### config.mk
export PLATFORM = asap7
export DESIGN_NAME = cache2vias_ctrl_flat
export DESIGN_NICKNAME = d
export VERILOG_FILES = /design/src/rtl/cache2vias_pkg.sv /design/src/rtl/cache2vias_if.sv /design/src/rtl/cache2vias_tag_store.sv /design/src/rtl/cache2vias_ctrl.sv /design/src/flat_wrapper.sv
export SDC_FILE = /design/constraint.sdc
export NUM_CORES = 1
export LEC_CHECK = 0
export BUFFER_PORTS_ARGS = -buffer_cell BUFx2_ASAP7_75t_R
export CAP_MARGIN = 10
export CORE_MARGIN = 1
export CORE_UTILIZATION = 40
export CORNER = TC
export DETAILED_ROUTE_END_ITERATION = 7
export SLEW_MARGIN = 20
export SYNTH_ARGS = -nofsm -noshare
export SYNTH_HDL_FRONTEND = slang
export SYNTH_SLANG_ARGS = --single-unit
### constraint.sdc
# times in ps, capacitances in fF
create_clock -name clock -period 575 [get_ports clock]
set_clock_uncertainty 15 [all_clocks]
set_input_delay 28.75 -clock clock [delete_from_list [all_inputs] [get_ports clock]]
set_output_delay 28.75 -clock clock [all_outputs]
set_load 2 [all_outputs]
### src/rtl/cache2vias_pkg.sv
// Shared types and sizes for the 2-way cache controller.
// Optional build macro: CACHE2VIAS_STATS_EN (hit/miss counters).
package cache2vias_pkg;

  localparam int DATA_W  = 3;
  localparam int INDEX_W = 2;
  localparam int TAG_W   = 3;
  localparam int ADDR_W  = TAG_W + INDEX_W;
  localparam int WAYS    = 2;
  localparam int SETS    = 1 << INDEX_W;

  typedef enum logic [2:0] {
    IDLE,
    LOOKUP,
    WR_HIT,
    RAM_RD,
    FILL,
    RAM_WR,
    RESP
  } state_t;

  function automatic logic other_way(input logic w);
    return ~w;
  endfunction

endpackage

### src/rtl/cache2vias_if.sv
// CPU-side and RAM-side handshake bundles of the cache controller.
// Master drives the request, slave drives the response.
interface cache2vias_cpu_if;
  import cache2vias_pkg::*;

  logic              cpu_req;
  logic              cpu_we;
  logic [ADDR_W-1:0] cpu_addr;
  logic [DATA_W-1:0] cpu_wdata;
  logic              cpu_ack;
  logic [DATA_W-1:0] cpu_rdata;
  logic              cpu_busy;

  modport master (
    output cpu_req, cpu_we, cpu_addr, cpu_wdata,
    input  cpu_ack, cpu_rdata, cpu_busy
  );

  modport slave (
    input  cpu_req, cpu_we, cpu_addr, cpu_wdata,
    output cpu_ack, cpu_rdata, cpu_busy
  );
endinterface

interface cache2vias_ram_if;
  import cache2vias_pkg::*;

  logic              ram_req;
  logic              ram_we;
  logic [ADDR_W-1:0] ram_addr;
  logic [DATA_W-1:0] ram_wdata;
  logic              ram_ready;
  logic [DATA_W-1:0] ram_rdata;

  modport master (
    output ram_req, ram_we, ram_addr, ram_wdata,
    input  ram_ready, ram_rdata
  );

  modport slave (
    input  ram_req, ram_we, ram_addr, ram_wdata,
    output ram_ready, ram_rdata
  );
endinterface

### src/rtl/cache2vias_tag_store.sv
// Tags, valid bits and per-set LRU for the 2-way cache.
// Lookup is combinational; updates land on the clock edge.
module cache2vias_tag_store
  import cache2vias_pkg::*;
(
  input  logic               clk,
  input  logic               rst_n,
  input  logic [INDEX_W-1:0] lk_idx,
  input  logic [TAG_W-1:0]   lk_tag,
  output logic               hit,
  output logic               hit_way,
  output logic               victim,
  input  logic               upd_way,
  input  logic [INDEX_W-1:0] upd_idx,
  input  logic [TAG_W-1:0]   upd_tag,
  input  logic               set_valid,
  input  logic               touch_lru
);

  logic [WAYS-1:0][SETS-1:0][TAG_W-1:0] tags;
  logic [WAYS-1:0][SETS-1:0]            valid;
  logic [SETS-1:0]                      lru;
  logic                                 m0;
  logic                                 m1;

  // way0 wins when both match; invalid ways never hit
  always_comb begin
    m0      = valid[0][lk_idx] && (tags[0][lk_idx] == lk_tag);
    m1      = valid[1][lk_idx] && (tags[1][lk_idx] == lk_tag);
    hit     = m0 | m1;
    hit_way = !m0 && m1;
    if (!valid[0][lk_idx])
      victim = 1'b0;
    else if (!valid[1][lk_idx])
      victim = 1'b1;
    else
      victim = lru[lk_idx];
  end

  // lru[set] names the way to evict next
  always_ff @(posedge clk or negedge rst_n) begin
    if (!rst_n) begin
      valid <= '0;
      lru   <= '0;
    end else begin
      if (set_valid)
        valid[upd_way][upd_idx] <= 1'b1;
      if (touch_lru)
        lru[upd_idx] <= other_way(upd_way);
    end
  end

  // tag contents need no reset, the valid bits guard them
  always_ff @(posedge clk) begin
    if (set_valid)
      tags[upd_way][upd_idx] <= upd_tag;
  end

endmodule

### src/rtl/cache2vias_ctrl.sv
// 2-way write-through cache controller, no write-allocate.
// Build macro CACHE2VIAS_STATS_EN adds stat_hits/stat_misses.
module cache2vias_ctrl
  import cache2vias_pkg::*;
(
  input  logic               clock,
  input  logic               reset_n,
  cache2vias_cpu_if.slave    cpu,
  cache2vias_ram_if.master   ram,
  output logic [INDEX_W:0]   address_cache,
  output logic [DATA_W-1:0]  dado,
  output logic [DATA_W-1:0]  dado_ram,
  output logic               hit,
  output logic               writecache,
  input  logic [DATA_W-1:0]  data_out
`ifdef CACHE2VIAS_STATS_EN
  ,
  output logic [7:0]         stat_hits,
  output logic [7:0]         stat_misses
`endif
);

  state_t             state;
  logic               we_q;
  logic [ADDR_W-1:0]  addr_q;
  logic [DATA_W-1:0]  wdata_q;
  logic [ADDR_W-1:0]  lk_addr;
  logic [INDEX_W-1:0] idx_q;
  logic [TAG_W-1:0]   tag_q;
  logic               ts_hit;
  logic               ts_way;
  logic               ts_victim;
  logic               upd_way;
  logic               set_valid;
  logic               touch_lru;

  assign idx_q        = addr_q[INDEX_W-1:0];
  assign tag_q        = addr_q[ADDR_W-1:INDEX_W];
  assign cpu.cpu_busy = (state != IDLE);

  // look up the incoming address in IDLE so the array
  // address is ready for the LOOKUP cycle
  assign lk_addr = (state == IDLE) ? cpu.cpu_addr : addr_q;

  cache2vias_tag_store u_tags (
    .clk       (clock),
    .rst_n     (reset_n),
    .lk_idx    (lk_addr[INDEX_W-1:0]),
    .lk_tag    (lk_addr[ADDR_W-1:INDEX_W]),
    .hit       (ts_hit),
    .hit_way   (ts_way),
    .victim    (ts_victim),
    .upd_way   (upd_way),
    .upd_idx   (idx_q),
    .upd_tag   (tag_q),
    .set_valid (set_valid),
    .touch_lru (touch_lru)
  );

  // tag store updates: LRU on read hit / write hit, fill on FILL
  always_comb begin
    upd_way   = address_cache[INDEX_W];
    set_valid = 1'b0;
    touch_lru = 1'b0;
    if (state == LOOKUP && ts_hit && !we_q) begin
      upd_way   = ts_way;
      touch_lru = 1'b1;
    end
    if (state == WR_HIT)
      touch_lru = 1'b1;
    if (state == FILL) begin
      set_valid = 1'b1;
      touch_lru = 1'b1;
    end
  end

  // main sequencer with registered outputs
  always_ff @(posedge clock or negedge reset_n) begin
    if (!reset_n) begin
      state         <= IDLE;
      we_q          <= 1'b0;
      addr_q        <= '0;
      wdata_q       <= '0;
      cpu.cpu_ack   <= 1'b0;
      cpu.cpu_rdata <= '0;
      ram.ram_req   <= 1'b0;
      ram.ram_we    <= 1'b0;
      ram.ram_addr  <= '0;
      ram.ram_wdata <= '0;
      address_cache <= '0;
      dado          <= '0;
      dado_ram      <= '0;
      hit           <= 1'b1;
      writecache    <= 1'b0;
    end else begin
      unique case (state)
        IDLE: begin
          if (cpu.cpu_req) begin
            we_q          <= cpu.cpu_we;
            addr_q        <= cpu.cpu_addr;
            wdata_q       <= cpu.cpu_wdata;
            address_cache <= {ts_way,
                              cpu.cpu_addr[INDEX_W-1:0]};
            state         <= LOOKUP;
          end
        end
        LOOKUP: begin
          unique case (1'b1)
            (ts_hit && !we_q): begin
              address_cache <= {ts_way, idx_q};
              cpu.cpu_rdata <= data_out;
              cpu.cpu_ack   <= 1'b1;
              state         <= RESP;
            end
            (!ts_hit && !we_q): begin
              ram.ram_req  <= 1'b1;
              ram.ram_we   <= 1'b0;
              ram.ram_addr <= addr_q;
              state        <= RAM_RD;
            end
            (ts_hit && we_q): begin
              address_cache <= {ts_way, idx_q};
              writecache    <= 1'b1;
              hit           <= 1'b1;
              dado          <= wdata_q;
              state         <= WR_HIT;
            end
            default: begin
              ram.ram_req   <= 1'b1;
              ram.ram_we    <= 1'b1;
              ram.ram_addr  <= addr_q;
              ram.ram_wdata <= wdata_q;
              state         <= RAM_WR;
            end
          endcase
        end
        WR_HIT: begin
          writecache    <= 1'b0;
          ram.ram_req   <= 1'b1;
          ram.ram_we    <= 1'b1;
          ram.ram_addr  <= addr_q;
          ram.ram_wdata <= wdata_q;
          state         <= RAM_WR;
        end
        RAM_RD: begin
          if (ram.ram_ready) begin
            ram.ram_req   <= 1'b0;
            dado_ram      <= ram.ram_rdata;
            address_cache <= {ts_victim, idx_q};
            writecache    <= 1'b0;
            hit           <= 1'b0;
            state         <= FILL;
          end
        end
        FILL: begin
          hit           <= 1'b1;
          cpu.cpu_rdata <= dado_ram;
          cpu.cpu_ack   <= 1'b1;
          state         <= RESP;
        end
        RAM_WR: begin
          if (ram.ram_ready) begin
            ram.ram_req <= 1'b0;
            ram.ram_we  <= 1'b0;
            cpu.cpu_ack <= 1'b1;
            state       <= RESP;
          end
        end
        RESP: begin
          cpu.cpu_ack <= 1'b0;
          state       <= IDLE;
        end
        default: state <= IDLE;
      endcase
    end
  end

`ifdef CACHE2VIAS_STATS_EN
  // saturating hit/miss counters, stepped in LOOKUP
  always_ff @(posedge clock or negedge reset_n) begin
    if (!reset_n) begin
      stat_hits   <= '0;
      stat_misses <= '0;
    end else if (state == LOOKUP) begin
      if (ts_hit && stat_hits != 8'hFF)
        stat_hits <= stat_hits + 8'd1;
      if (!ts_hit && stat_misses != 8'hFF)
        stat_misses <= stat_misses + 8'd1;
    end
  end
`endif

endmodule

### src/flat_wrapper.sv
// flat-port wrapper written by rule: the top's interface ports become plain ports
module cache2vias_ctrl_flat import cache2vias_pkg::*;
  (clock, reset_n, address_cache, dado, dado_ram, hit, writecache, data_out, cpu_cpu_req, cpu_cpu_we, cpu_cpu_addr, cpu_cpu_wdata, cpu_cpu_ack, cpu_cpu_rdata, cpu_cpu_busy, ram_ram_req, ram_ram_we, ram_ram_addr, ram_ram_wdata, ram_ram_ready, ram_ram_rdata);
  cache2vias_cpu_if cpu_i ();
  cache2vias_ram_if ram_i ();
  input  logic clock;
  input  logic reset_n;
  output logic [INDEX_W:0] address_cache;
  output logic [DATA_W-1:0] dado;
  output logic [DATA_W-1:0] dado_ram;
  output logic hit;
  output logic writecache;
  input  logic [DATA_W-1:0] data_out;
  input wire logic [$bits(cpu_i.cpu_req)-1:0] cpu_cpu_req;
  input wire logic [$bits(cpu_i.cpu_we)-1:0] cpu_cpu_we;
  input wire logic [$bits(cpu_i.cpu_addr)-1:0] cpu_cpu_addr;
  input wire logic [$bits(cpu_i.cpu_wdata)-1:0] cpu_cpu_wdata;
  output wire logic [$bits(cpu_i.cpu_ack)-1:0] cpu_cpu_ack;
  output wire logic [$bits(cpu_i.cpu_rdata)-1:0] cpu_cpu_rdata;
  output wire logic [$bits(cpu_i.cpu_busy)-1:0] cpu_cpu_busy;
  output wire logic [$bits(ram_i.ram_req)-1:0] ram_ram_req;
  output wire logic [$bits(ram_i.ram_we)-1:0] ram_ram_we;
  output wire logic [$bits(ram_i.ram_addr)-1:0] ram_ram_addr;
  output wire logic [$bits(ram_i.ram_wdata)-1:0] ram_ram_wdata;
  input wire logic [$bits(ram_i.ram_ready)-1:0] ram_ram_ready;
  input wire logic [$bits(ram_i.ram_rdata)-1:0] ram_ram_rdata;
  assign cpu_i.cpu_req = cpu_cpu_req;
  assign cpu_i.cpu_we = cpu_cpu_we;
  assign cpu_i.cpu_addr = cpu_cpu_addr;
  assign cpu_i.cpu_wdata = cpu_cpu_wdata;
  assign cpu_cpu_ack = cpu_i.cpu_ack;
  assign cpu_cpu_rdata = cpu_i.cpu_rdata;
  assign cpu_cpu_busy = cpu_i.cpu_busy;
  assign ram_ram_req = ram_i.ram_req;
  assign ram_ram_we = ram_i.ram_we;
  assign ram_ram_addr = ram_i.ram_addr;
  assign ram_ram_wdata = ram_i.ram_wdata;
  assign ram_i.ram_ready = ram_ram_ready;
  assign ram_i.ram_rdata = ram_ram_rdata;
  cache2vias_ctrl u_core (.clock(clock), .reset_n(reset_n), .cpu(cpu_i), .ram(ram_i), .address_cache(address_cache), .dado(dado), .dado_ram(dado_ram), .hit(hit), .writecache(writecache), .data_out(data_out));
endmodule
# Yosys cells after proc, flatten, opt, wreduce, memory -nomap -nowiden
# Index checks and enable logic that the tools add are counted.
# word_totals
reg_bits	73
word_cells	144
# op_classes
eq_ne	17
bitwise	3
muxes	54
n_lt_le_gt_ge	5
reduce_logical	39
# op_table
op	n
two-way mux 3 bit	11
bitwise mux 24 bit	1
case mux 3 bit (3 select lines)	2
case mux 3 bit (6 select lines)	1
AND reduction 3 bit	6
nonzero test 3 bit	6
two-way mux 1 bit	16
!= test 2 bit (second input constant)	8
binary-select mux 3 bit (select 2 bit)	2
demux 12 bit (select 1 bit)	1
two-way mux 12 bit	1
case mux 1 bit (3 select lines)	4
case mux 3 bit (2 select lines)	2
AND reduction 2 bit	6
logical AND 1 bit	10
two-way mux 5 bit	2
case mux 5 bit (2 select lines)	1
equality test 3 bit (second input constant)	3
bitwise OR 8 bit	1
binary-select mux 1 bit (select 2 bit)	3
demux 3 bit (select 2 bit)	1
equality test 3 x 2 -> 1 bit (second input constant)	2
equality test 3 bit	2
< comparator 2 x 3 -> 1 bit (second input constant)	2
20 further kinds	24

# Logic depth before layout (Yosys ltp)
# Gate-level depths: netlist of run 1.
# depth
ltp_word	15
depth_mapped	12

# By module
# A second synthesis of run 1 with hierarchy kept.
# unflattened
hier_cells	443
hier_area_um2	59.311
# by_module_without_submodules
module	n_inst	seq_area_each_um2	area_per_inst_um2	cells_each
cache2vias_ctrl	1	14.026	31.741	233
cache2vias_tag_store	1	11.547	27.571	210

# Worst setup path before layout of run 1
# OpenSTA, ideal clock, no wires.
# synth_timing
path_kind	register -> register
start	register u_core.state[1]
end	register u_core.u_tags.tags[22] (netlist name)
arrival_time_ps	385.0
path_stages_with_launch	13
path_slack_ps	155.2
n_path_buf	3
cell_sequence	DFFASRHQNx1 BUFx6f AND3x4 INVx4 BUFx12f AOI21x1 AND4x1 OR4x1 AND5x2 AOI21x1 BUFx12f OAI21x1 OA21x2
# synth_between
elab_chain_cells	15
elab_cells_between_ends	29
cone_classes	2 x order compare; 4 x eq/ne; 14 x mux; 1 x bitwise; 8 x reduce/logical
# synth_rtl
element	line	text
from (decl)	cache2vias_ctrl.sv:23	state_t state;
from (signal assigned)	cache2vias_ctrl.sv:80	state <= IDLE;
from (signal assigned)	cache2vias_ctrl.sv:104	state <= LOOKUP;
from (signal assigned)	cache2vias_ctrl.sv:113	state <= RESP;
logical NOT 3 bit	cache2vias_ctrl.sv:43	assign lk_addr = (state == IDLE) ? cpu.cpu_addr : addr_q;
two-way mux 5 bit	cache2vias_ctrl.sv:43	
binary-select mux 3 bit (select 2 bit), on equally long branches	cache2vias_tag_store.sv:28, cache2vias_tag_store.sv:29	
two-way mux 3 bit, on equally long branches	cache2vias_tag_store.sv:28, cache2vias_tag_store.sv:29	
equality test 3 bit, on equally long branches	cache2vias_tag_store.sv:28, cache2vias_tag_store.sv:29	
logical AND 1 bit, on equally long branches	cache2vias_tag_store.sv:28, cache2vias_tag_store.sv:29	
bitwise OR 1 bit	cache2vias_tag_store.sv:30	hit = m0 | m1;
logical AND 1 bit (2 in a row)	cache2vias_ctrl.sv:65	if (state == LOOKUP && ts_hit && !we_q) begin
two-way mux 1 bit	cache2vias_ctrl.sv:65	
< comparator 1 x 2 -> 1 bit (implied by the code) / greater-or-equal comparator 1 bit (equally long branches)	cache2vias_tag_store.sv:56	tags[upd_way][upd_idx] <= upd_tag;
logical AND 1 bit (implied by the code)	cache2vias_tag_store.sv:56	
two-way mux 12 bit (implied by the code)	cache2vias_tag_store.sv:56	
demux 12 bit (select 1 bit)	cache2vias_tag_store.sv:56	
bitwise mux 24 bit	cache2vias_tag_store.sv:56	
to (signal, indexed assignment)	cache2vias_tag_store.sv:56	
to (decl)	cache2vias_tag_store.sv:20	logic [WAYS-1:0][SETS-1:0][TAG_W-1:0] tags;
# Parallel ways exist; a longest one is shown, timed or not. The select of a mux whose other input is x is not followed.
# A chain may end at the register's enable or synchronous reset.

# Worst setup path in the final report of run 1
# layout_timing
start	register u_core.addr_q[1]
end	register u_core.address_cache[0]
# layout_between
elab_chain_cells	10
elab_cells_between_ends	19
cone_classes	3 x eq/ne; 9 x mux; 1 x bitwise; 6 x reduce/logical
# layout_rtl
element	line	text
from (decl)	cache2vias_ctrl.sv:25	logic [ADDR_W-1:0] addr_q;
from (signal assigned)	cache2vias_ctrl.sv:100	addr_q <= cpu.cpu_addr;
two-way mux 5 bit *	cache2vias_ctrl.sv:43	
binary-select mux 3 bit (select 2 bit), on equally long branches	cache2vias_tag_store.sv:28, cache2vias_tag_store.sv:29	
two-way mux 3 bit, on equally long branches	cache2vias_tag_store.sv:28, cache2vias_tag_store.sv:29	
equality test 3 bit, on equally long branches	cache2vias_tag_store.sv:28, cache2vias_tag_store.sv:29	
logical AND 1 bit, on equally long branches	cache2vias_tag_store.sv:28, cache2vias_tag_store.sv:29	
bitwise OR 1 bit *	cache2vias_tag_store.sv:30	
logical AND 1 bit, on equally long branches	cache2vias_ctrl.sv:121, cache2vias_ctrl.sv:109	
OR reduction 2 bit (no line) *	n/a	
!= test 2 bit (no line) *	n/a	
AND reduction 4 bit (no line) *	n/a	
to (signal assigned)	cache2vias_ctrl.sv:110	address_cache <= {ts_way, idx_q};
to (signal assigned)	cache2vias_ctrl.sv:122	address_cache <= {ts_way, idx_q};
to (signal assigned)	cache2vias_ctrl.sv:149	address_cache <= {ts_victim, idx_q};
to (decl)	cache2vias_ctrl.sv:10	output logic [INDEX_W:0] address_cache,
# Mark *: on every way between the ends. The rest lies on a longest branch, timed or not. The select of a mux whose other input is x is not followed.

==> results.txt, run 1 <==
----------------------------------------------------
[Logic synthesis]
  Post-Syn Instances ... 475
  Sequential area share after synthesis ... 0.388
  Library cell with the largest summed area after synthesis ... DFFASRHQNx1_ASAP7_75t_R
  Average cell area after synthesis ... 0.139 sq um
  Number of distinct library cells after synthesis ... 37
  Syn. warnings ... 1
  Number of storage elements in the synthesis netlist ... 73
  Main area contributors after synthesis ... DFFASRHQNx1_ASAP7_75t_R, DFFHQNx1_ASAP7_75t_R, OA21x2_ASAP7_75t_R, AND2x2_ASAP7_75t_R, AO21x1_ASAP7_75t_R
  Share of flip-flops with an asynchronous set or reset ... 0.671
  Area share of the leading cell type in the synthesized netlist ... 0.282
  Top_reg_cell synth ... DFFASRHQNx1_ASAP7_75t_R
  Synthesized cell area ... 65.9 sq um

[Timing]
  Transition at the pin with the smallest max-transition slack ... 226 ps
  Final Slew Violations ... 0
  Endpoints failing hold ... 0
  Slew Limit Headroom ... 0.295
  Final critical delay including setup and external delays ... 512 ps
  Unrepaired setup endpoints after global routing ... false
  Final setup violating endpoints ... 0
  Post-route fraction of the period consumed by the critical path ... 0.890
  Total Negative Setup Slacks ... 0 ps
  Max frequency ... 1.95 GHz

[Placement]
  Placed standard-cell area ... 71.6 sq um
  Number of buffers added on ports ... 44
  Gp weighted congestion ... 0.579
  Post-DP HPWL ... 1100 um

[Worst setup path]
  Stage delay of the slowest cell on the critical path ... 93 ps
  Cell depth of the worst setup path ... 8
  Reg-to-Reg End ... u_core.address_cache[0]$_DFFE_PN0P_
  Required time at the endpoint of the critical path ... 608 ps
  Crit path max fanout ... 13
  Crit. End Element ... flip-flop
  Setup CP Type ... reg2reg
  Worst-case register-to-register setup slack ... 63 ps
  Critical path cell sequence ... INVx1 -> AOI21x1 -> OA211x2 -> OR3x1 -> AND5x2 -> OR3x1 -> NAND2x1 -> AO21x1
  Worst path most repeated cell ... OR3x1_ASAP7_75t_R
  CP Capture Point ... u_core.address_cache[0]$_DFFE_PN0P_
  Arrival time at the worst endpoint ... 544 ps
  Launch instance of the worst register-to-register path ... u_core.addr_q[1]$_DFFE_PN0P_
  Cell family with most CP delay ... simple AND/OR/NAND/NOR gates
  Cell with the largest stage delay on the worst path ... DFFASRHQNx1_ASAP7_75t_R
  CP Launch Type ... flip-flop
  Crit path buf inv count ... 1
  Critical path origin ... u_core.addr_q[1]$_DFFE_PN0P_
  Worst reg-to-reg path cell count ... 8

[Floorplanning]
  Cell row count ... 47
  Std-Cell Core Area ... 162 sq um
  Die width ... 14.8 um
  Starting utilization of the core area ... 0.406
  Die H ... 14.8 um
  I/O pin count ... 45
  Die Outline Area ... 220 sq um

[Clocking]
  Total number of H-tree levels ... 3
  Clock-pin transition on the worst setup and hold timing paths ... 23 ps
  Clk sink count ... 73
  Maximum clock path buffer count ... 2
  Root buf cell ... BUFx4_ASAP7_75t_R
  Clock latency reported for the late side of the worst-skew pair ... 64 ps
  Clock tree from TritonCTS ... built
  CTS resizes ... 0
  Clock buffers created by TritonCTS ... 9

[Pwr]
  Cell internal power dissipation ... 576 uW
  Proportion of power drawn by the clock network ... 0.094
  Share of power burned in registers ... 0.310
  Power share of the combinational group ... 0.596
  Lkg Pwr ... 0.0553 uW
  Switching power ... 438 uW
  Worst IR Drop VDD ... 2.95 mV
  Cell Pwr Density ... 13,400 nW/um^2
  Switching Share ... 0.432

[Worst hold path]
  Worst Min Path Start ... cpu_cpu_addr[4]
  Classification of the worst-slack hold path ... in2reg

[Layout]
  Share of cells above drive strength 1 ... 0.382
  Leading cell types in the layout, fill and taps excluded ... BUFx2_ASAP7_75t_R, DFFASRHQNx1_ASAP7_75t_R, TIEHIx1_ASAP7_75t_R
  Layout net count ... 609
  Finished Cell Area ... 75.9 sq um
  Total inserted antenna cells ... 0
  Most common library cell in the layout ignoring fill and taps ... BUFx2_ASAP7_75t_R
  Filler Cell Count ... 849
  Relative area change from synthesis to final layout ... 15.1%

[Detailed routing]
  Number of antenna-violating nets in the routed design ... 0
  DRC violation count after routing ... 0
  DRT iter0 DRCs ... 148
  First-pass DRT Iterations ... 4
  Avg WL per Cell ... 2.20 um
  Final routed wirelength across all metal layers ... 1510 um
  Vias after detailed routing ... 5,002
  Vias per Instance ... 7.26

[GRT]
  Global-route congestion overflow total ... 0
  Number of global-route vias before repair ... 4,526
  M3 capacity usage during global routing ... 0.155
  GR peak layer ... M2
  Global routing usage on M4 ... 0.0234
  Largest net degree at the start of global routing ... 50
  Wire length of the first global-routing pass ... 2390 um
  Global-route usage over all layers ... 0.0852
  M2 Usage GRT ... 0.212

[Status]
  Result of the run ... finished clean

[Flow run]
  Number of maximum-capacitance violations ... 0

----------------------------------------------------
==> cells in the mapped netlist (8+ instances only) <==
cell / n
DFFASRHQNx1_ASAP7_75t_R: 49
AOI21x1_ASAP7_75t_R: 27
OA21x2_ASAP7_75t_R: 40
BUFx2_ASAP7_75t_R: 19
NOR2x1_ASAP7_75t_R: 17
OAI21x1_ASAP7_75t_R: 17
NAND2x1_ASAP7_75t_R: 32
OR2x2_ASAP7_75t_R: 11
AND3x1_ASAP7_75t_R: 8
OR3x1_ASAP7_75t_R: 16
AND2x2_ASAP7_75t_R: 38
OA211x2_ASAP7_75t_R: 19
DFFHQNx1_ASAP7_75t_R: 24
AO21x1_ASAP7_75t_R: 38
AO211x2_ASAP7_75t_R: 8
INVx1_ASAP7_75t_R: 42
AOI211x1_ASAP7_75t_R: 9
AND4x1_ASAP7_75t_R: 13
AO221x1_ASAP7_75t_R: 13
==> kinds of logic after synthesis <==
| group | synth area share |
|---|---|
| AO/OA/AOI/OAI | 0.323 |
| XOR/XNOR | 0.00487 |
| buffers and inverters | 0.0715 |
| flip-flops | 0.388 |
| other | 0.000664 |
| AND/OR/NAND/NOR | 0.212 |
==> routing by layer <==
metal,share of wire,wire length (um)
M2,0.43,644
M3,0.45,686
M4,0.093,141
M5,0.026,40
M6,0,0
M7,0,0
==> what timing repair did <==
item / CTS / global route
hold buffers: 36 / 0
setup buffers: 0 / 0
hold endpoints to repair: 57 / 0
endpoints found under the setup margin: 0 / 0
==> stage by stage <==
step	worst slack [ps]	power, uW	std cells	hold slack, ps	utilization
after global routing	44.7	1050	689	0.813	0.467
after floorplan	155	840	523	-12.9	-
after detailed placement	71.2	909	637	38.6	0.441
after global placement	82.4	902	637	38.4	0.441
after CTS	67.8	1010	689	2.59	0.467
final	63.2	1010	689	4.48	0.467
==> state kept, by name, summed over array words and instances, names as in the netlist, 3 cells and up <==
name	cells
u_core.address_cache	3
u_core.wdata_q	3
u_core.u_tags.valid	8
u_core.state	3
u_core.u_tags.lru	4
u_core.dado_ram	3
u_core.cpu.cpu_rdata	3
u_core.ram.ram_addr	5
u_core.addr_q	5
u_core.ram.ram_wdata	3
u_core.u_tags.tags	24
u_core.dado	3
==> power by group through the flow <==
| stage | combinational [uW] | sequential [uW] | clock, uW |
|---|---|---|---|
| 2_1_floorplan | 536 | 304 | 0 |
| 3_3_place_gp | 583 | 319 | 0 |
| 3_5_place_dp | 589 | 320 | 0 |
| 4_1_cts | 603 | 314 | 97.1 |
| 5_1_grt | 633 | 319 | 102 |
| 6_report | 604 | 314 | 95.6 |
==> worst min path at each step <==
| stage | endpoint | slack, ps | depth (start not counted) |
|---|---|---|---|
| after detailed placement | u_core.wdata_q[2]$_DFFE_PN0P_ | 39 | 2 |
| after CTS | u_core.addr_q[2]$_DFFE_PN0P_ | 3 | 4 |
| final | u_core.addr_q[4]$_DFFE_PN0P_ | 4 | 4 |
| after global placement | u_core.wdata_q[0]$_DFFE_PN0P_ | 38 | 2 |
| after floorplan | u_core.hit$_DFFE_PN1P_ | -13 | 0 |
| after global routing | u_core.addr_q[4]$_DFFE_PN0P_ | 0.8 | 4 |
==> worst reg2reg max path: cells and delay by family, from the launching register on <==
kind            cells  stage delay, ps
compound gates      3             144
buf+inv             1              67
flops               1              93
simple gates        4             177
==> layout make-up <==
| cell class | instances | area, sq um | share of cell area |
|---|---|---|---|
| Timing Repair Buffer | 85 | 6.33 | 0.0834 |
| Clock buffer | 14 | 1.41 | 0.0186 |
| Multi-Input combinational cell | 329 | 35.6 | 0.469 |
| Tie cell | 49 | 2.14 | 0.0283 |
| Clock inverter | 2 | 0.175 | 0.00231 |
| Sequential cell | 73 | 25.6 | 0.337 |
| Inverter | 43 | 1.92 | 0.0254 |
| Tap cell | 94 | 2.74 | 0.0361 |
(Power assumes the default switching activity.)
==> inputs of run 2 (changes only) <==
--- a/config.mk
+++ b/config.mk
@@ -17 +17,2 @@
 export SYNTH_SLANG_ARGS = --single-unit
+export TNS_END_PERCENT = 30
==> constraint.sdc (replaced) <==
# times in ps, capacitances in fF
create_clock -name clock -period 575 [get_ports clock]
set_clock_uncertainty 15 [all_clocks]
set_input_delay 172.5 -clock clock [delete_from_list [all_inputs] [get_ports clock]]
set_output_delay 172.5 -clock clock [all_outputs]
set_load 2 [all_outputs]
==> run 2 against run 1 <==
  * Global-route usage is 0.13 points lower
  * Worst hold slack improved by 37 ps
  * Non-clock buffer count decreased by 27
  * Sequential share of layout area is 0.63 points higher
  * Die area unchanged
  * Count of clock-buffer cells in the layout fell by 2
  * Cell area is 1.8% lower
  * Sequential cell count unchanged
  * Cell count fell by 3.9%
  * Critical path type is now in2reg
==> results.txt, run 2 (synthesis gave the netlist of run 1 again) <==
----------------------------------------------------
[Status]
  Result of the run ... finished clean

[Worst setup path]
  Critical path origin ... cpu_cpu_addr[1]
  Worst reg-to-reg path cell count ... 9
  Reg-to-Reg End ... u_core.address_cache[0]$_DFFE_PN0P_
  Worst-case register-to-register setup slack ... 89 ps
  Crit path max fanout ... 11
  CP Launch Type ... input pin
  Cell with the largest stage delay on the worst path ... OR3x1_ASAP7_75t_R
  Setup CP Type ... in2reg
  Arrival time at the worst endpoint ... 526 ps
  Launch instance of the worst register-to-register path ... u_core.state[1]$_DFFE_PN0P_
  Crit path buf inv count ... 1
  Required time at the endpoint of the critical path ... 607 ps
  Crit. End Element ... flip-flop
  Critical path cell sequence ... BUFx2 -> AND4x1 -> AO21x1 -> OA211x2 -> OR3x1 -> AND5x2 -> OR3x1 -> NAND2x1 -> AO21x1
  Cell family with most CP delay ... simple AND/OR/NAND/NOR gates
  Stage delay of the slowest cell on the critical path ... 65 ps

[GRT]
  Largest net degree at the start of global routing ... 31
  Global-route usage over all layers ... 0.0839
  Wire length of the first global-routing pass ... 2360 um
  Number of global-route vias before repair ... 4,380
  Global-route congestion overflow total ... 0

[Floorplanning]
  Starting utilization of the core area ... 0.406
  I/O pin count ... 45
  Die H ... 14.8 um
  Die Outline Area ... 220 sq um
  Std-Cell Core Area ... 162 sq um
  Die width ... 14.8 um
  Cell row count ... 47

[Layout]
  Relative area change from synthesis to final layout ... 13.0%
  Multi-input logic area ... 35.6 sq um
  Flip-flop count of the largest register after layout ... 24
  Layout net count ... 582
  Total inserted antenna cells ... 0
  Largest registers ... u_core.u_tags.tags: 24 flops, u_core.u_tags.valid: 8 flops
  Share of cells above drive strength 1 ... 0.352
  Area occupied by registers ... 25.6 sq um
  Register with the most flip-flops ... u_core.u_tags.tags
  Leading cell types in the layout, fill and taps excluded ... DFFASRHQNx1_ASAP7_75t_R, TIEHIx1_ASAP7_75t_R, BUFx2_ASAP7_75t_R
  Filler Cell Count ... 855

[Placement]
  Number of buffers added on ports ... 44
  Post-DP HPWL ... 1110 um
  Gp weighted congestion ... 0.600

[Timing]
  Final setup violating endpoints ... 0
  Endpoints failing hold ... 0
  Total Negative Setup Slacks ... 0 ps
  Unrepaired setup endpoints after global routing ... false
  Max frequency ... 2.02 GHz
  Worst hold margin ... 41.8 ps
  Final Slew Violations ... 0
  Slew Limit Headroom ... 0.657
  Transition at the pin with the smallest max-transition slack ... 110 ps
  Post-route fraction of the period consumed by the critical path ... 0.859
  Final critical delay including setup and external delays ... 494 ps

[Clocking]
  Setup Fix Bufs, Post-CTS ... 0
  Clk sink count ... 73
  Maximum clock path buffer count ... 2
  Post-cts hold buffer count ... 0
  Root buf cell ... BUFx4_ASAP7_75t_R
  Clock buffers created by TritonCTS ... 9
  CTS resizes ... 0
  Clock latency reported for the late side of the worst-skew pair ... 66 ps
  Clock-pin transition on the worst setup and hold timing paths ... 27 ps
  Total number of H-tree levels ... 3
  Clock tree from TritonCTS ... built

[Pwr]
  Cell Pwr Density ... 13,900 nW/um^2
  Total power consumption of the routed design ... 1030 uW
  Worst IR Drop VDD ... 3.68 mV
  Lkg Pwr ... 0.0547 uW

[Detailed routing]
  Avg WL per Cell ... 2.28 um
  Vias after detailed routing ... 4,880
  DRC violation count after routing ... 0
  Number of antenna-violating nets in the routed design ... 0
  M2 layer wirelength in the final routing ... 648 um
  Vias per Instance ... 7.37
  DRT iter0 DRCs ... 117
  Final routed wirelength across all metal layers ... 1510 um
  Top routing layer in use ... M5
  M4 Wirelength ... 119 um
  First-pass DRT Iterations ... 4
  Routed M3 length ... 699 um

[Worst hold path]
  Classification of the worst-slack hold path ... reg2reg
  Hold EP ... u_core.ram.ram_wdata[2]$_DFFE_PN0P_
  Worst Min Path Start ... u_core.ram.ram_wdata[2]$_DFFE_PN0P_
  Number of cells on the worst hold path ... 1

[Flow run]
  Number of maximum-capacitance violations ... 0

----------------------------------------------------
## run 2: changes by cell type in the layout (fill, tap and decap cells not counted), sizes merged
cell  previous run  this run
INV             45        47
BUF             99        70
## run 2: worst max-delay path by stage
| stage | endpoint | slack (ps) | cells after the start |
|---|---|---|---|
| after detailed placement | u_core.address_cache[0]$_DFFE_PN0P_ | 16 | 9 |
| final | u_core.address_cache[0]$_DFFE_PN0P_ | 81 | 9 |
| after CTS | u_core.address_cache[0]$_DFFE_PN0P_ | 86 | 9 |
| after global placement | u_core.address_cache[0]$_DFFE_PN0P_ | 24 | 9 |
| after global routing | u_core.address_cache[0]$_DFFE_PN0P_ | 73 | 9 |
| after floorplan | u_core.u_tags.tags[22]$_DFFE_PP_ | 68 | 10 |
## run 2: per-layer routing
| layer | up-vias | GRT usage |
|---|---|---|
| M1 | 1806 | - |
| M2 | 2732 | 0.217 |
| M3 | 302 | 0.152 |
| M4 | 40 | 0.0162 |
| M5 | 0 | 0.0264 |
| M6 | 0 | 0 |
| M7 | - | 0 |
## run 2: final cells by class
| cell class | count | share of cell area |
|---|---|---|
| Clock buffer | 12 | 0.0225 |
| Clock inverter | 4 | 0.00489 |
| Inverter | 43 | 0.0258 |
| Multi-Input combinational cell | 329 | 0.477 |
| Sequential cell | 73 | 0.343 |
| Tap cell | 94 | 0.0368 |
| Tie cell | 49 | 0.0288 |
| Timing Repair Buffer | 58 | 0.0603 |
## run 2: per-stage QoR
stage,cells,area (sq um),utilization,worst slack (ps)
5_1_grt,662,74.5,0.459,72.7
3_3_place_gp,646,72.4,0.446,23.9
6_report,662,74.5,0.459,80.9
3_5_place_dp,646,72.4,0.446,16.5
4_1_cts,662,74.5,0.459,86.0
2_1_floorplan,523,68.0,-,67.6
## run 2: report_power, final
group	switching [uW]	total, uW	leakage (uW)	internal (uW)
clock network	58.3	118	0.00267	59.5
logic	331	605	0.0376	274
registers	54.0	310	0.0145	255
## run 2: worst register-to-register path: cells and delay by family, from the launching register on
| kind | cells | stage delay (ps) |
|---|---|---|
| simple gates | 5 | 208 |
| buf+inv | 1 | 41 |
| flops | 1 | 67 |
| compound gates | 3 | 137 |
==> inputs of run 3 (changes only) <==
RECOVER_POWER = 100   (was default)
==> run 3 against run 2 <==
  * Critical path depth up 1
  * Wire length down 0.13%
  * First-iteration DRC count up 30%
  * Sequential cell count unchanged
  * Worst hold slack better by 0.77 ps
  * Highest routed layer unchanged
  * Die area unchanged
  * Power down 0.71%
  * Register-to-register slack worse by 19 ps
  * Largest power group unchanged
  * Combinational power down 1%
  * Sequential power about the same
  * Cell area down 0.59%
  * Critical path type unchanged
  * Maximum frequency down 4.6%
==> results.txt, run 3 (synthesis gave the netlist of run 1 again) <==
----------------------------------------------------
[Layout]
  Filler Cell Count ... 857
  Relative area change from synthesis to final layout ... 12.4%
  Layout net count ... 582
  Total inserted antenna cells ... 0
  Share of cells above drive strength 1 ... 0.349
  Largest registers ... u_core.u_tags.tags: 24 flops, u_core.u_tags.valid: 8 flops
  Register with the most flip-flops ... u_core.u_tags.tags
  Leading cell types in the layout, fill and taps excluded ... BUFx2_ASAP7_75t_R, DFFASRHQNx1_ASAP7_75t_R, TIEHIx1_ASAP7_75t_R
  Flip-flop count of the largest register after layout ... 24
  Most common library cell in the layout ignoring fill and taps ... BUFx2_ASAP7_75t_R

[Pwr]
  Worst IR Drop VDD ... 3.69 mV
  Lkg Pwr ... 0.0543 uW
  Switching power ... 439 uW
  Share of power burned in registers ... 0.302
  Total power consumption of the routed design ... 1020 uW
  Cell internal power dissipation ... 586 uW
  Proportion of power drawn by the clock network ... 0.115
  Switching Share ... 0.428
  Cell Pwr Density ... 13,800 nW/um^2
  Power share of the combinational group ... 0.583

[Timing]
  Final critical delay including setup and external delays ... 518 ps
  Total Negative Setup Slacks ... 0 ps
  Slew Limit Headroom ... 0.571
  Transition at the pin with the smallest max-transition slack ... 137 ps
  Final Slew Violations ... 0
  Post-route fraction of the period consumed by the critical path ... 0.901
  Endpoints failing hold ... 0
  Final setup violating endpoints ... 0
  Max frequency ... 1.93 GHz
  Unrepaired setup endpoints after global routing ... false

[Detailed routing]
  Vias after detailed routing ... 4,887
  Final routed wirelength across all metal layers ... 1510 um
  Number of antenna-violating nets in the routed design ... 0
  M2 layer wirelength in the final routing ... 651 um
  Routed M3 length ... 698 um
  Avg WL per Cell ... 2.28 um
  DRC violation count after routing ... 0
  First-pass DRT Iterations ... 4
  Vias per Instance ... 7.38
  M4 Wirelength ... 118 um
  DRT iter0 DRCs ... 152

[Placement]
  Gp weighted congestion ... 0.600
  Post-DP HPWL ... 1110 um
  Number of buffers added on ports ... 44

[Clocking]
  Clock latency reported for the late side of the worst-skew pair ... 65 ps
  CTS resizes ... 0
  Root buf cell ... BUFx4_ASAP7_75t_R
  Post-cts hold buffer count ... 0
  Clk sink count ... 73
  Clock buffers created by TritonCTS ... 9
  Clock tree from TritonCTS ... built
  Clock-pin transition on the worst setup and hold timing paths ... 26 ps
  Setup Fix Bufs, Post-CTS ... 0
  Maximum clock path buffer count ... 2
  Total number of H-tree levels ... 3

[GRT]
  Global-route usage over all layers ... 0.0839
  Largest net degree at the start of global routing ... 31
  Global-route congestion overflow total ... 0
  Wire length of the first global-routing pass ... 2360 um
  Number of global-route vias before repair ... 4,380

[Worst setup path]
  Setup CP Type ... in2reg
  Arrival time at the worst endpoint ... 550 ps
  Cell family with most CP delay ... simple AND/OR/NAND/NOR gates
  Crit. End Element ... flip-flop
  Worst-case register-to-register setup slack ... 70 ps
  Launch instance of the worst register-to-register path ... u_core.state[0]$_DFFE_PN0P_
  Stage delay of the slowest cell on the critical path ... 63 ps
  Crit path max fanout ... 18
  Crit path buf inv count ... 2
  CP Launch Type ... input pin
  Cell with the largest stage delay on the worst path ... AND5x1_ASAP7_75t_R
  Critical path origin ... cpu_cpu_addr[0]
  Critical path cell sequence ... BUFx2 -> AND4x1 -> AO21x1 -> BUFx2 -> AND4x1 -> OR4x1 -> AND5x1 -> NOR2x2 -> NOR2x1 -> OA33x2
  Required time at the endpoint of the critical path ... 607 ps

[Status]
  Result of the run ... finished clean

[Worst hold path]
  Worst Min Path Start ... u_core.ram.ram_wdata[2]$_DFFE_PN0P_
  Classification of the worst-slack hold path ... reg2reg

[Flow run]
  Number of maximum-capacitance violations ... 0

[Floorplanning]
  Die width ... 14.8 um
  I/O pin count ... 45
  Cell row count ... 47
  Starting utilization of the core area ... 0.406
  Die Outline Area ... 220 sq um
  Std-Cell Core Area ... 162 sq um
  Die H ... 14.8 um

----------------------------------------------------
==> run 3: power groups by stage <==
stage	sequential [uW]	combinational, uW	clock, uW
after floorplan	304	536	0
after detailed placement	315	602	0
final	309	597	118
after CTS	310	604	119
after global placement	315	596	0
after global routing	314	625	124
==> run 3: area by class of cell <==
| cell class | count | area, sq um | share of cell area |
|---|---|---|---|
| multi-input cells | 329 | 35.2 | 0.476 |
| flip-flops and latches | 73 | 25.6 | 0.345 |
| repair buffers | 58 | 4.40 | 0.0595 |
| well taps | 94 | 2.74 | 0.0370 |
| tie cells | 49 | 2.14 | 0.0289 |
| inverters | 43 | 1.92 | 0.0260 |
| clock buffers | 12 | 1.68 | 0.0226 |
| clock inverters | 4 | 0.365 | 0.00492 |
==> run 3: routing by layer <==
layer | global-route usage | up-vias | share of wire
M3 | 0.152 | 278 | 0.46
M5 | 0.0264 | 0 | 0.026
M4 | 0.0162 | 38 | 0.078
M7 | 0 | - | 0
M2 | 0.217 | 2765 | 0.43
M1 | - | 1806 | -
M6 | 0 | 0 | 0
==> run 3: final timing paths <==
check                                                            to  cells past startpoint
worst max register to register               u_core.hit$_DFFE_PN1P_                     10
worst min-delay path            u_core.ram.ram_wdata[2]$_DFFE_PN0P_                      1
max in group asynchronous        u_core.u_tags.valid[2]$_DFFE_PN0P_                      2
min in group asynchronous            u_core.dado_ram[0]$_DFFE_PN0P_                      1
worst max-delay path                         u_core.hit$_DFFE_PN1P_                     10
worst min register to register  u_core.ram.ram_wdata[2]$_DFFE_PN0P_                      1
==> run 3: worst register-to-register path, stage by stage, from the launching register on <==
cell and delay (ps):
DFFASRHQNx1_ASAP7_75t_R 69, BUFx2_ASAP7_75t_R 44, AND4x1_ASAP7_75t_R 47, AO21x1_ASAP7_75t_R 41, BUFx2_ASAP7_75t_R 35, AND4x1_ASAP7_75t_R 29, OR4x1_ASAP7_75t_R 16, AND5x1_ASAP7_75t_R 63
NOR2x2_ASAP7_75t_R 53, NOR2x1_ASAP7_75t_R 39, OA33x2_ASAP7_75t_R 37
==> run 3: per-stage QoR <==
step	hold slack (ps)	worst slack [ps]	instances	cell area, sq um	util
floorplan	37.9	67.6	523	68.0	-
global placement	42.9	23.9	646	72.4	0.446
detailed placement	43.5	16.5	646	72.4	0.446
CTS	42.4	86.0	662	74.5	0.459
global route	43.3	47.3	662	74.0	0.456
finish	42.6	57.1	662	74.0	0.456
